===== src/rtl/sync_timing_counter.sv =====
// Dot and line timing counters with terminal-count equality strobes for the sync/blanking controller.
// Optional macro SYNC_TC_REG_EN registers every strobe from the counters' next-state values.
module sync_timing_counter #(
  parameter int CNT_W  = 10,
  parameter int PCNT_W = 8
) (
  input  logic              CK,
  input  logic              rst_n,
  input  logic              cclr,
  input  logic              csm,
  input  logic              pclr,
  input  logic              pc,
  output logic              cnt10,
  output logic              cnt13,
  output logic              cnt21,
  output logic              cnt44,
  output logic              cnt45,
  output logic              cnt261,
  output logic              cnt272,
  output logic              cnt283,
  output logic              cnt284,
  output logic              cnt509,
  output logic              cnt511,
  output logic              cnt567,
  output logic              cnt591,
  output logic              pcnt6,
  output logic              pcnt12,
  output logic              pcnt17,
  output logic              pcnt27,
  output logic              pcnt241,
  output logic [CNT_W-1:0]  cnt_q,
  output logic [PCNT_W-1:0] pcnt_q,
  output logic              povf
);

  logic [CNT_W-1:0]  cnt_nxt_s;
  logic [PCNT_W-1:0] pcnt_nxt_s;
  logic              povf_nxt_s;
  logic [12:0]       cnt_dec_s;
  logic [4:0]        pcnt_dec_s;

  function automatic logic [12:0] cnt_decode(input logic [CNT_W-1:0] v);
    cnt_decode = {v == CNT_W'(10),  v == CNT_W'(13),  v == CNT_W'(21),
                  v == CNT_W'(44),  v == CNT_W'(45),  v == CNT_W'(261),
                  v == CNT_W'(272), v == CNT_W'(283), v == CNT_W'(284),
                  v == CNT_W'(509), v == CNT_W'(511), v == CNT_W'(567),
                  v == CNT_W'(591)};
  endfunction

  function automatic logic [4:0] pcnt_decode(input logic [PCNT_W-1:0] v);
    pcnt_decode = {v == PCNT_W'(6),  v == PCNT_W'(12), v == PCNT_W'(17),
                   v == PCNT_W'(27), v == PCNT_W'(241)};
  endfunction

  // Next-state priority: clear beats hold/advance on each counter.
  always_comb begin
    cnt_nxt_s  = cnt_q;
    pcnt_nxt_s = pcnt_q;
    povf_nxt_s = povf;
    if (cclr) begin
      cnt_nxt_s = {CNT_W{1'b0}};
    end else if (csm) begin
      cnt_nxt_s = cnt_q;
    end else begin
      cnt_nxt_s = cnt_q + CNT_W'(1);
    end
    if (pclr) begin
      pcnt_nxt_s = {PCNT_W{1'b0}};
      povf_nxt_s = 1'b0;
    end else if (pc) begin
      pcnt_nxt_s = pcnt_q + PCNT_W'(1);
      if (pcnt_q == {PCNT_W{1'b1}}) begin
        povf_nxt_s = 1'b1;
      end else begin
        povf_nxt_s = povf;
      end
    end else begin
      pcnt_nxt_s = pcnt_q;
      povf_nxt_s = povf;
    end
  end

  // Counter and overflow registers with synchronous reset.
  always_ff @(posedge CK) begin
    if (!rst_n) begin
      cnt_q  <= {CNT_W{1'b0}};
      pcnt_q <= {PCNT_W{1'b0}};
      povf   <= 1'b0;
    end else begin
      cnt_q  <= cnt_nxt_s;
      pcnt_q <= pcnt_nxt_s;
      povf   <= povf_nxt_s;
    end
  end

`ifdef SYNC_TC_REG_EN
  logic [12:0] cnt_dec_r;
  logic [4:0]  pcnt_dec_r;

  // Strobe flops preload the compare of the next count so timing matches the combinational build.
  always_ff @(posedge CK) begin
    if (!rst_n) begin
      cnt_dec_r  <= 13'd0;
      pcnt_dec_r <= 5'd0;
    end else begin
      cnt_dec_r  <= cnt_decode(cnt_nxt_s);
      pcnt_dec_r <= pcnt_decode(pcnt_nxt_s);
    end
  end

  assign cnt_dec_s  = cnt_dec_r;
  assign pcnt_dec_s = pcnt_dec_r;
`else
  assign cnt_dec_s  = cnt_decode(cnt_q);
  assign pcnt_dec_s = pcnt_decode(pcnt_q);
`endif

  assign {cnt10, cnt13, cnt21, cnt44, cnt45, cnt261, cnt272,
          cnt283, cnt284, cnt509, cnt511, cnt567, cnt591} = cnt_dec_s;
  assign {pcnt6, pcnt12, pcnt17, pcnt27, pcnt241} = pcnt_dec_s;

endmodule


===== config.mk =====
export PLATFORM = ihp-sg13g2
export DESIGN_NAME = sync_timing_counter
export DESIGN_NICKNAME = d
export VERILOG_FILES = /design/src/rtl/sync_timing_counter.sv
export SDC_FILE = /design/constraint.sdc
export NUM_CORES = 1
export LEC_CHECK = 0
export ABC_CLOCK_PERIOD_IN_PS = 2200
export BUFFER_PORTS_ARGS = -buffer_cell sg13g2_buf_2
export CAP_MARGIN = 10
export CORE_MARGIN = 35
export CORE_UTILIZATION = 55
export DETAILED_ROUTE_END_ITERATION = 12
export PLACE_DENSITY = 0.95
export REMOVE_ABC_BUFFERS = 1
export SYNTH_ARGS = -nofsm -noshare
export SYNTH_HDL_FRONTEND = slang
export SYNTH_SLANG_ARGS = --single-unit

===== constraint.sdc =====
create_clock -name CK -period 2.2 [get_ports CK]
set_input_delay 0.22 -clock CK [delete_from_list [all_inputs] [get_ports CK]]
set_output_delay 0.22 -clock CK [all_outputs]
set_load 0.01 [all_outputs]

==> summary.md, run 1 <==
| Metric | Value |
|---|---|
| Area leader, netlist | dfrbpq_1 |
| Lkg Pwr | 0.0826 uW |
| Clock Tree Buf Depth | 2 |
| Mapped Cells | 146 |
| Fraction of layout cells with a size suffix above 1 | 25.5% |
| Fmax | 742 MHz |
| Synth cell count leaders | nor2_1 (22), dfrbpq_1 (19), nor3_1 (10) |
| Post-synth top flop | dfrbpq_1 |
| Final setup viols | 0 |
| # diodes | 0 |
| Peak supply drop | 0.00246 V |
| Setup_tns | 0 ps |
| Critical Path RT | 1980 ps |
| Pwr Total | 621 uW |
| Hold Path Class | input port to flip-flop |
| Dpl hpwl | 4.53 mm |
| Syn_area_per_cell | 15.2 um2 |
| Slew headroom | 92.0% |
| Count of final max-slew check failures | 0 |
| Critical-path top delay cell | dfrbpq_1 |
| Fin area | 2750 um2 |
| Die area | 17800 um2 |
| Total global routing overflow | 0 |
| CTS sink count | 19 |
| Vias in the first global route | 1170 |
| Initial DRC Count | 72 |
| Drt first pass iters | 4 |
| DRC viols | 0 |
| Max-fanout violation count | 0 |
| IO Port Bufs | 42 |
| Largest net degree at the start of global routing | 9 |
| Hold Buf Count CTS | 0 |
| Synth Register Bits | 19 |
| Pwr dens | 226 nW/um2 |
| RSZ-0062 raised after global routing | false |
| Delay-heaviest family, CP | simple AND/OR/NAND/NOR gates |
| Setup Fix Bufs, Post-CTS | 0 |
| Most frequent cell after synthesis | nor2_1 |
| Startpoint types | flip-flop |
| GPL Wtd Cong | 0.490 |
| Nets | 219 |
| Clk pin slew, worst setup/hold paths | 70 ps |
| Min Clock Period, post-route | 1350 ps |
| Crit path buffers/inverters | 1 |
| Detailed-route via count | 1172 |
| Via density | 5.53 |
| CP Capture Type | output port |
| Cell row count | 16 |
| Final core occ | 71.8% |
| Die H | 134 um |
| Area grow syn2layout | 24.0% |
| Clock Latency Late Sink | 200 ps |
| H-tree levels | 2 |
| YS warnings | 1 |
| Core ar. | 3830 um2 |
| Ports | 43 |
| Final period util | 61.2% |
| PostCTS Resize Cnt | 0 |
| WL Metal2 | 3.36 mm |
| Tapcells | 0 |
| CTS root buf | buf_2 |
| CP max stage delay | 270 ps |
| Antenna violations before repair | 0 |
| Routed WL per cell | 25.6 um |
| Metal3 wire len | 1.93 mm |
| Worst slew pin tran | 201 ps |
| Max_cap viols | 0 |
| Number of hold violations in the final report | 0 |
| Clk_skew | 15.1 ps |
| Yosys cell types | 28 |
| Mapped cell area | 2220 um2 |
| Routed Wire Length | 5.43 mm |
| GRT Util Overall | 4.11% |
| Placed Area | 2700 um2 |
| Sequential share of the synthesized area | 41.9% |
| Metal4 wire len | 136 um |
| Share of the synthesized area in the top cell type | 41.9% |
| Status | finished clean |
| Initial Util | 57.9% |
| Routed Antenna Nets | 0 |
| First-pass GRT wire length | 8.00 mm |
| Setup CP Type | flip-flop to output port |
| Worst hold slack | 247 ps |
| Worst EP arrival | 1130 ps |
| Synth area leaders | dfrbpq_1 (42%), nor2_1 (7.2%), mux2_1 (6.5%) |
| TritonCTS Buffers | 5 |
| CTS tree | built |
| Critical path, cell by cell | nand4_1, or2_2, nor3_1, buf_2 |
| Die X | 134 um |
| CP max FO | 8 |
==> worst min-delay path, cell delays in order <==
cell,delay (ps)
buf_2,70
xnor2_1,80
nor2_1,30
==> final timing paths <==
check | startpoint | endpoint | slack, ps | cells past startpoint
max | cnt_q[7] | cnt509 | 850 | 4
min | pc | pcnt_q[0] | 250 | 3
max reg2reg | cnt_q[1] | cnt_q[8] | 1110 | 4
min reg2reg | povf | povf | 300 | 2
==> registers in the layout, indices dropped and copies added (netlist names) <==
register / flops
cnt_q: 10
povf: 1
pcnt_q: 8
==> cells in the final DEF (no fill, tap or decap), drive strengths merged <==
| master | instances |
|---|---|
| o21ai | 2 |
| mux2 | 8 |
| or3 | 3 |
| nand4 | 4 |
| or2 | 4 |
| buf | 51 |
| tiehi | 19 |
| nor2b | 5 |
| and2 | 8 |
| xnor2 | 5 |
| inv | 10 |
| nand2 | 8 |
| and4 | 2 |
| dfrbpq | 19 |
| nand2b | 7 |
| a21oi | 4 |
| nand3 | 6 |
| a21o | 1 |
| nor3 | 10 |
| nor2 | 22 |
| or4 | 2 |
| nand3b | 1 |
| xor2 | 1 |
| nor4 | 10 |
==> metal layers <==
layer,up-vias,global-route usage [%],share of wire (%)
Metal1,633,-,-
Metal2,518,11.9,62
Metal3,21,5.28,36
Metal4,0,0,2.5
Metal5,-,0,0
==> layout make-up <==
cell class              instances  area [um2]
tie cells                      19         138
inverters                       9        49.0
flip-flops and latches         19         931
clock inverters                 1        5.44
repair buffers                 46         410
multi-input cells             113        1170
clock buffers                   5        45.4
fillers                       174        1080
==> power by group <==
group          internal [uW]  switching [uW]  total, uW
combinational           9.81            15.6       25.4
clock                   46.7            80.0        127
sequential               466            2.63        469
==> kinds of logic after synthesis <==
kind of cell | count (synthesis) | synth area share, %
compound gates | 7 | 3.03
xor+xnor | 6 | 3.92
buf+inv | 13 | 4.82
flops | 19 | 41.9
mux | 8 | 6.54
other cells | 1 | 0.327
simple gates | 92 | 39.4
==> metrics by stage <==
step,setup WS [ps],instances
CTS,857,212
global route,798,212
global placement,1140,206
floorplan,1190,160
detailed placement,1090,206
finish,853,212
(Power assumes the default switching activity.)
==> run 2, diff against run 1 <==
- ABC_AREA: not set -> 1
- ABC_CLOCK_PERIOD_IN_PS: 2200 -> 1200
- CORE_UTILIZATION: 55 -> 46
- PLACE_DENSITY: 0.95 -> 0.88
- clock period: 2.2 -> 1.2 ns (I/O delays scaled with it)
==> run 2 against run 1 <==
  * Final cell count rose by 5.2%
  * Synthesized cell count increased by 5.5%
  * Flip-flop and latch count unchanged
  * Synthesized area fell by 8.7%
  * Worst setup slack got worse by 780 ps
  * Largest power group unchanged
  * Critical path type unchanged
  * Register-to-register slack got worse by 1000 ps
  * First-iteration DRC count fell by 6.9%
  * Sequential share of layout area increased by 1.7 points
  * Highest routed layer is now Metal5
==> summary.md, run 2 <==
| Metric | Value |
|---|---|
| CTS tree | built (unchanged) |
| Routed WL per cell | 23.9 um (was 25.6 um) |
| Initial DRC Count | 67 (was 72) |
| Clk pin slew, worst setup/hold paths | 60 ps (was 70 ps) |
| Hold Buf Count CTS | 0 (unchanged) |
| Fin area | 2650 um2 (was 2750 um2) |
| Mapped Cells | 154 (was 146) |
| Tapcells | 0 (unchanged) |
| GRT Util Overall | 3.91% (was 4.11%) |
| Most frequent cell after synthesis | nor2_1 (unchanged) |
| Area grow syn2layout | 30.7% (was 24.0%) |
| Via density | 5.51 (was 5.53) |
| Die X | 136 um (was 134 um) |
| Slew headroom | 89.6% (was 92.0%) |
| Ports | 43 (unchanged) |
| Critical path, cell by cell | nor2_2, nand3b_1, nand2b_2, nor4_2, buf_2 (was nand4_1, or2_2, nor3_1, buf_2) |
| Number of hold violations in the final report | 0 (unchanged) |
| Number of flip-flops in the largest register | 10 (unchanged) |
| Cell row count | 16 (unchanged) |
| Worst Hold End | cnt_q[8] (was pcnt_q[0]) |
| Area leader, netlist | dfrbpq_1 (unchanged) |
| Filler cell count | 227 (was 174) |
| Detailed-route via count | 1228 (was 1172) |
| Yosys cell types | 18 (was 28) |
| Pwr Total | 1120 uW (was 621 uW) |
| Final setup viols | 0 (unchanged) |
| Total global routing overflow | 0 (unchanged) |
| GPL Wtd Cong | 0.556 (was 0.490) |
| R2r startpoint | cnt_q[0] (was cnt_q[1]) |
| Drt first pass iters | 4 (unchanged) |
| Final period util | 94.0% |
| Critical Path RT | 1080 ps (was 1980 ps) |
| Min Clock Period, post-route | 1130 ps |
| Worst EP arrival | 1010 ps (was 1130 ps) |
| Fmax | 886 MHz |
| Cells on worst reg2reg path | 5 (was 4) |
| Placed Area | 2540 um2 (was 2700 um2) |
| # diodes | 0 (unchanged) |
| Routed Antenna Nets | 0 (unchanged) |
| Largest registers | cnt_q: 10 flops, pcnt_q: 8 flops, povf: 1 flops (unchanged) |
| Mapped cell area | 2030 um2 (was 2220 um2) |
| Most flop-heavy register | cnt_q (unchanged) |
| Synth Register Bits | 19 (unchanged) |
| Delay-heaviest family, CP | simple AND/OR/NAND/NOR gates (unchanged) |
| CTS root buf | buf_2 (unchanged) |
| Clock Tree Buf Depth | 2 (unchanged) |
| Nets | 230 (was 219) |
| Largest net degree at the start of global routing | 9 (unchanged) |
| First-pass GRT wire length | 7.81 mm (was 8.00 mm) |
| TritonCTS Buffers | 5 (unchanged) |
| Status | finished clean (unchanged) |
| Antenna violations before repair | 0 (unchanged) |
| Hold Crit Start | cclr (was pc) |
| Synth cell count leaders | nor2_1 (36), dfrbpq_1 (19), inv_1 (19), nor3_1 (19), nand2_1 (18) (was nor2_1 (22), dfrbpq_1 (19), nor3_1 (10)) |
| Dpl hpwl | 4.47 mm (was 4.53 mm) |
| Clk_skew | 8.63 ps (was 15.1 ps) |
| Max_cap viols | 0 (unchanged) |
| Reg2reg setup slack | 110 ps (was 1110 ps) |
| Max-fanout violation count | 0 (unchanged) |
| Die H | 136 um (was 134 um) |
| CP max FO | 5 (was 8) |
| Sequential share of the synthesized area | 45.9% (was 41.9%) |
| RSZ-0062 raised after global routing | false (unchanged) |
| Lkg Pwr | 0.0928 uW (was 0.0826 uW) |
| H-tree levels | 2 (unchanged) |
| CP max stage delay | 220 ps (was 270 ps) |
| Synth area leaders | dfrbpq_1 (46%), nor2_1 (13%), nor3_1 (8.5%) (was dfrbpq_1 (42%), nor2_1 (7.2%), mux2_1 (6.5%)) |
| Initial Util | 50.6% (was 57.9%) |
| DRC viols | 0 (unchanged) |
| Count of final max-slew check failures | 0 (unchanged) |
| FF+latch area | 940 um2 (was 931 um2) |
| Multi-input gate area | 1000 um2 (was 1170 um2) |
| Die area | 18600 um2 (was 17800 um2) |
| Vias in the first global route | 1190 (was 1170) |
| Startpoint types | flip-flop (unchanged) |
| Share of the synthesized area in the top cell type | 45.9% (was 41.9%) |
| Worst slew pin tran | 260 ps (was 201 ps) |
| Commonest non-fill, non-tap cell in the layout | buf_2 (unchanged) |
| YS warnings | 1 (unchanged) |
| Pwr dens | 423 nW/um2 (was 226 nW/um2) |
| Clock Latency Late Sink | 180 ps (was 200 ps) |
| R2r endpoint | cnt_q[9] (was cnt_q[8]) |
| Post-synth top flop | dfrbpq_1 (unchanged) |
| CP Capture Type | output port (unchanged) |
| Routed Wire Length | 5.34 mm (was 5.43 mm) |
| Fraction of layout cells with a size suffix above 1 | 28.3% (was 25.5%) |
| Setup CP Type | flip-flop to output port (unchanged) |
| Peak supply drop | 0.00430 V (was 0.00246 V) |
| Setup_tns | 0 ps (unchanged) |
| Syn_area_per_cell | 13.2 um2 (was 15.2 um2) |
| IO Port Bufs | 42 (unchanged) |
| Hold Path Cell Cnt | 4 (was 3) |
| Hold Path Class | input port to flip-flop (unchanged) |
| Core ar. | 4010 um2 (was 3830 um2) |
| Commonest non-fill, non-tap cells in the layout | buf_2 (48), nor2_1 (36), inv_1 (20) (was buf_2 (47), nor2_1 (22), dfrbpq_1 (19), tiehi (19)) |
| Crit path buffers/inverters | 1 (unchanged) |
| Critical-path top delay cell | dfrbpq_2 (was dfrbpq_1) |
| CTS sink count | 19 (unchanged) |
[run 2: cell count changes after synthesis, sizes merged, moves of 3 or more]
cell    previous run  this run
a21oi              4         7
and2               8         0
buf                4         0
inv                9        20
mux2               8         0
nand2              8        18
nand2b             7         3
nand3              6        10
nor2              22        38
nor3              10        20
nor4              10         6
or2                4         0
or3                3         0
xnor2              5         0
[run 2: worst register-to-register path, delay by kind of cell, from the launching register on]
kind	cells	stage delay, ps
DFF	1	280
AOI/OAI and AO/OA	1	60
and+or+nand+nor	4	640
[run 2: report_power, final]
part / total (uW) / switching, uW / internal [uW]
Sequential: 860 / 4.33 / 855
Combinational: 38.1 / 26.5 / 11.6
Clock: 224 / 138 / 85.7
Total: 1120 / 169 / 953
[run 2: timing repair]
action | in CTS | in global routing
endpoints found under the setup margin | 2 | 11
gates resized for setup | 1 | 10
pin swaps | 1 | 0
setup buffers | 2 | 1
[run 2: per-stage QoR]
step / cells / utilization [%] / hold slack (ps) / setup slack, ps
3_3_place_gp: 214 / 63.4 / 271 / 147
3_5_place_dp: 214 / 63.4 / 290 / 117
5_1_grt: 223 / 66.1 / 139 / 0.973
4_1_cts: 222 / 65.3 / 151 / 2.41
6_report: 223 / 66.1 / 158 / 71.8
2_1_floorplan: 172 / - / 238 / 268
[run 2: kinds of logic (layout without fill, tap and decap cells)]
family                 after synthesis  in the layout  share of synthesized area (%)
AO/OA/AOI/OAI                        8              8                           3.85
buffers and inverters               20             71                           5.64
flip-flops                          19             19                           45.9
other                                1             19                          0.358
AND/OR/NAND/NOR                    106            106                           44.2
[run 2: worst max-delay path by stage]
stage | start | to | slack [ps] | depth (start not counted)
4_1_cts | cnt_q[3] | cnt45 | 2 | 5
3_3_place_gp | cnt_q[0] | cnt_q[9] | 150 | 5
3_5_place_dp | cnt_q[6] | cnt272 | 120 | 5
2_1_floorplan | cnt_q[3] | cnt_q[9] | 270 | 6
6_report | cnt_q[7] | cnt272 | 70 | 5
5_1_grt | cnt_q[7] | cnt272 | 1 | 5
[run 2: layout make-up]
| class | instances | share of cell area, % |
|---|---|---|
| multi-input cells | 114 | 37.8 |
| flip-flops and latches | 19 | 35.5 |
| repair buffers | 45 | 15.3 |
| tie cells | 19 | 5.21 |
| inverters | 20 | 4.32 |
| clock buffers | 5 | 1.71 |
| clock inverters | 1 | 0.205 |
[run 2: routing by layer]
metal / part of all wire (%) / wire [um] / track usage, %
Metal2: 49 / 2600 / 8.75
Metal4: 2.1 / 113 / 0
Metal3: 49 / 2620 / 7.03
Metal5: 0.19 / 10 / 0
==> run 3, diff against run 2 <==
- ABC_AREA: 1 -> not set
- CORE_UTILIZATION: 46 -> 47
- GPL_TIMING_DRIVEN: not set -> 0
==> run 3 against run 2 <==
  * Flip-flop and latch count stayed put
  * Final cell count is 3.6% higher
  * Largest power group unchanged
  * Sequential share of layout area is 3.2 points lower
  * Global-route usage is 0.099 points lower
  * Wire length is 8.2% higher
  * Critical path type unchanged
  * Total power is 1.4% higher
  * Clock power hardly changed
  * First-iteration DRC count is 12% lower
  * Combinational power is 25% higher
  * Via count is 4.6% higher
==> summary.md, run 3 (same netlist as run 1, synthesis figures left out) <==
| Metric | Value |
|---|---|
| Status | finished clean (unchanged) |
| Hold Path Class | input port to flip-flop (unchanged) |
| Routed Antenna Nets | 0 (unchanged) |
| CP max stage delay | 280 ps (was 220 ps) |
| First-pass GRT wire length | 8.04 mm (was 7.81 mm) |
| Cells on worst reg2reg path | 4 (was 5) |
| Max_cap viols | 0 (unchanged) |
| Tapcells | 0 (unchanged) |
| Fin worst setup slack | 49.8 ps (was 71.8 ps) |
| Most flop-heavy register | cnt_q (unchanged) |
| Fin area | 2950 um2 (was 2650 um2) |
| Worst EP arrival | 1030 ps (was 1010 ps) |
| Dpl hpwl | 4.43 mm (was 4.47 mm) |
| R2r startpoint | cnt_q[1] (was cnt_q[0]) |
| Die H | 139 um (was 136 um) |
| Critical Path RT | 1080 ps (about the same) |
| Reg2reg setup slack | 140 ps (was 110 ps) |
| Fraction of layout cells with a size suffix above 1 | 30.3% (was 28.3%) |
| H-tree levels | 2 (unchanged) |
| Hold Buf Count CTS | 0 (unchanged) |
| Lkg Pwr | 0.0998 uW (was 0.0928 uW) |
| Count of final max-slew check failures | 0 (unchanged) |
| CP Capture Type | output port (unchanged) |
| CTS tree | built (unchanged) |
| Slew headroom | 91.9% (was 89.6%) |
| Via density | 5.56 (was 5.51) |
| Multi-input gate area | 1210 um2 (was 1000 um2) |
| Hold Crit Start | rst_n (was cclr) |
| GRT Util Overall | 3.81% (was 3.91%) |
| GPL Wtd Cong | 0.549 (was 0.556) |
| Routed Wire Length | 5.78 mm (was 5.34 mm) |
| DRC viols | 0 (unchanged) |
| Critical-path top delay cell | or4_2 (was dfrbpq_2) |
| Initial DRC Count | 59 (was 67) |
| CTS root buf | buf_2 (unchanged) |
| Number of flip-flops in the largest register | 10 (unchanged) |
| Clk pin slew, worst setup/hold paths | 60 ps (about the same) |
| Pwr dens | 386 nW/um2 (was 423 nW/um2) |
| # diodes | 0 (unchanged) |
| R2r endpoint | cnt_q[5] (was cnt_q[9]) |
| Fin cells | 231 (was 223) |
| Core ar. | 4410 um2 (was 4010 um2) |
| Hold Path Cell Cnt | 3 (was 4) |
| TritonCTS Buffers | 5 (unchanged) |
| Startpoint types | flip-flop (unchanged) |
| Total global routing overflow | 0 (unchanged) |
| Ports | 43 (unchanged) |
| FF+latch area | 951 um2 (was 940 um2) |
| Worst Hold End | povf (was cnt_q[8]) |
| Drt first pass iters | 4 (unchanged) |
| Vias in the first global route | 1189 (was 1190) |
| Detailed-route via count | 1285 (was 1228) |
| DP Cell Count | 208 (was 214) |
| Worst slew pin tran | 203 ps (was 260 ps) |
| Commonest non-fill, non-tap cells in the layout | buf_2 (48), nor2_1 (22), buf_1 (22) (was buf_2 (48), nor2_1 (36), inv_1 (20)) |
| Critical path, cell by cell | buf_1, or4_2, nor3_1, buf_2 (was nor2_2, nand3b_1, nand2b_2, nor4_2, buf_2) |
| Area grow syn2layout | 32.9% (was 30.7%) |
| Nets | 238 (was 230) |
| IO Port Bufs | 42 (unchanged) |
| Largest net degree at the start of global routing | 9 (unchanged) |
| Final period util | 95.8% (was 94.0%) |
| Clock Tree Buf Depth | 2 (unchanged) |
| RSZ-0062 raised after global routing | true (was false) |
| Cell row count | 17 (was 16) |
| Setup CP Type | flip-flop to output port (unchanged) |
| Fmax | 869 MHz (was 886 MHz) |
| Largest registers | cnt_q: 10 flops, pcnt_q: 8 flops, povf: 1 flops (unchanged) |
| CP max FO | 6 (was 5) |
| Die area | 19200 um2 (was 18600 um2) |
| Placement Setup Slack | 132 ps (was 117 ps) |
| Setup_tns | 0 ps (unchanged) |
| CTS sink count | 19 (unchanged) |
| Placed Area | 2720 um2 (was 2540 um2) |
| Min Clock Period, post-route | 1150 ps (was 1130 ps) |
| Clk_skew | 6.70 ps (was 8.63 ps) |
| Clock Latency Late Sink | 200 ps (was 180 ps) |
| Filler cell count | 258 (was 227) |
| Routed WL per cell | 25.0 um (was 23.9 um) |
| Commonest non-fill, non-tap cell in the layout | buf_2 (unchanged) |
| Peak supply drop | 0.00231 V (was 0.00430 V) |
| Max-fanout violation count | 0 (unchanged) |
| Initial Util | 50.3% (was 50.6%) |
| Antenna violations before repair | 0 (unchanged) |
| Number of hold violations in the final report | 0 (unchanged) |
| Die X | 139 um (was 136 um) |
| Final setup viols | 0 (unchanged) |
run 3: cell types whose count changed in the layout (fill, tap and decap cells not counted), sizes merged, moves of 10 or more:
| cell | previous run | this run |
|---|---|---|
| nor3 | 20 | 10 |
| inv | 21 | 10 |
| buf | 50 | 70 |
| nand2 | 18 | 8 |
| nor2 | 38 | 22 |
run 3: final cells by class:
cell class | instances | share of cell area (%)
clock buffer | 5 | 1.54
clock inverter | 1 | 0.185
inverter | 9 | 1.66
multi-input combinational | 113 | 41.0
sequential | 19 | 32.2
tie | 19 | 4.68
timing repair buffer | 65 | 18.6
run 3: repair_timing:
item | CTS | global route
endpoints found under the setup margin | 7 | 10
pin swaps | 1 | 3
setup buffers | 2 | 15
resized for setup | 5 | 11
run 3: how the worst max path moves through the flow:
| stage | start | to | slack, ps | depth (start not counted) |
|---|---|---|---|---|
| floorplan | cnt_q[1] | cnt_q[5] | 200 | 3 |
| global placement | cnt_q[1] | cnt_q[8] | 50 | 3 |
| detailed placement | cnt_q[1] | cnt_q[5] | 130 | 4 |
| CTS | cnt_q[9] | cnt283 | -2 | 4 |
| global route | cnt_q[5] | cnt284 | -30 | 4 |
| finish | cnt_q[6] | cnt284 | 50 | 4 |
run 3: routing by layer:
| layer | vias to the layer above | part of all wire, % | routed length (um) | track usage (%) |
|---|---|---|---|---|
| Metal5 | - | 0 | 0 | 0 |
| Metal4 | 0 | 3.9 | 225 | 0 |
| Metal3 | 46 | 46 | 2660 | 6.71 |
| Metal2 | 573 | 50 | 2890 | 8.70 |
| Metal1 | 666 | - | - | - |
run 3: critical path: cells and delay by family, from the launching register on:
| family | cells | cell delay [ps] |
|---|---|---|
| buffers and inverters | 2 | 210 |
| and+or+nand+nor | 2 | 390 |
| DFF | 1 | 220 |
run 3: through the flow:
step	hold WS [ps]	power (uW)	utilization, %
finish	104	1140	66.8
global route	89.0	1170	66.8
CTS	98.5	1140	63.3
detailed placement	286	920	61.6
global placement	285	918	60.6
floorplan	234	902	-
run 3: power breakdown:
part	internal [uW]	switching [uW]	total, uW
logic	18.6	29.0	47.6
registers	858	4.99	863
clock network	85.3	141	226
total	962	175	1140
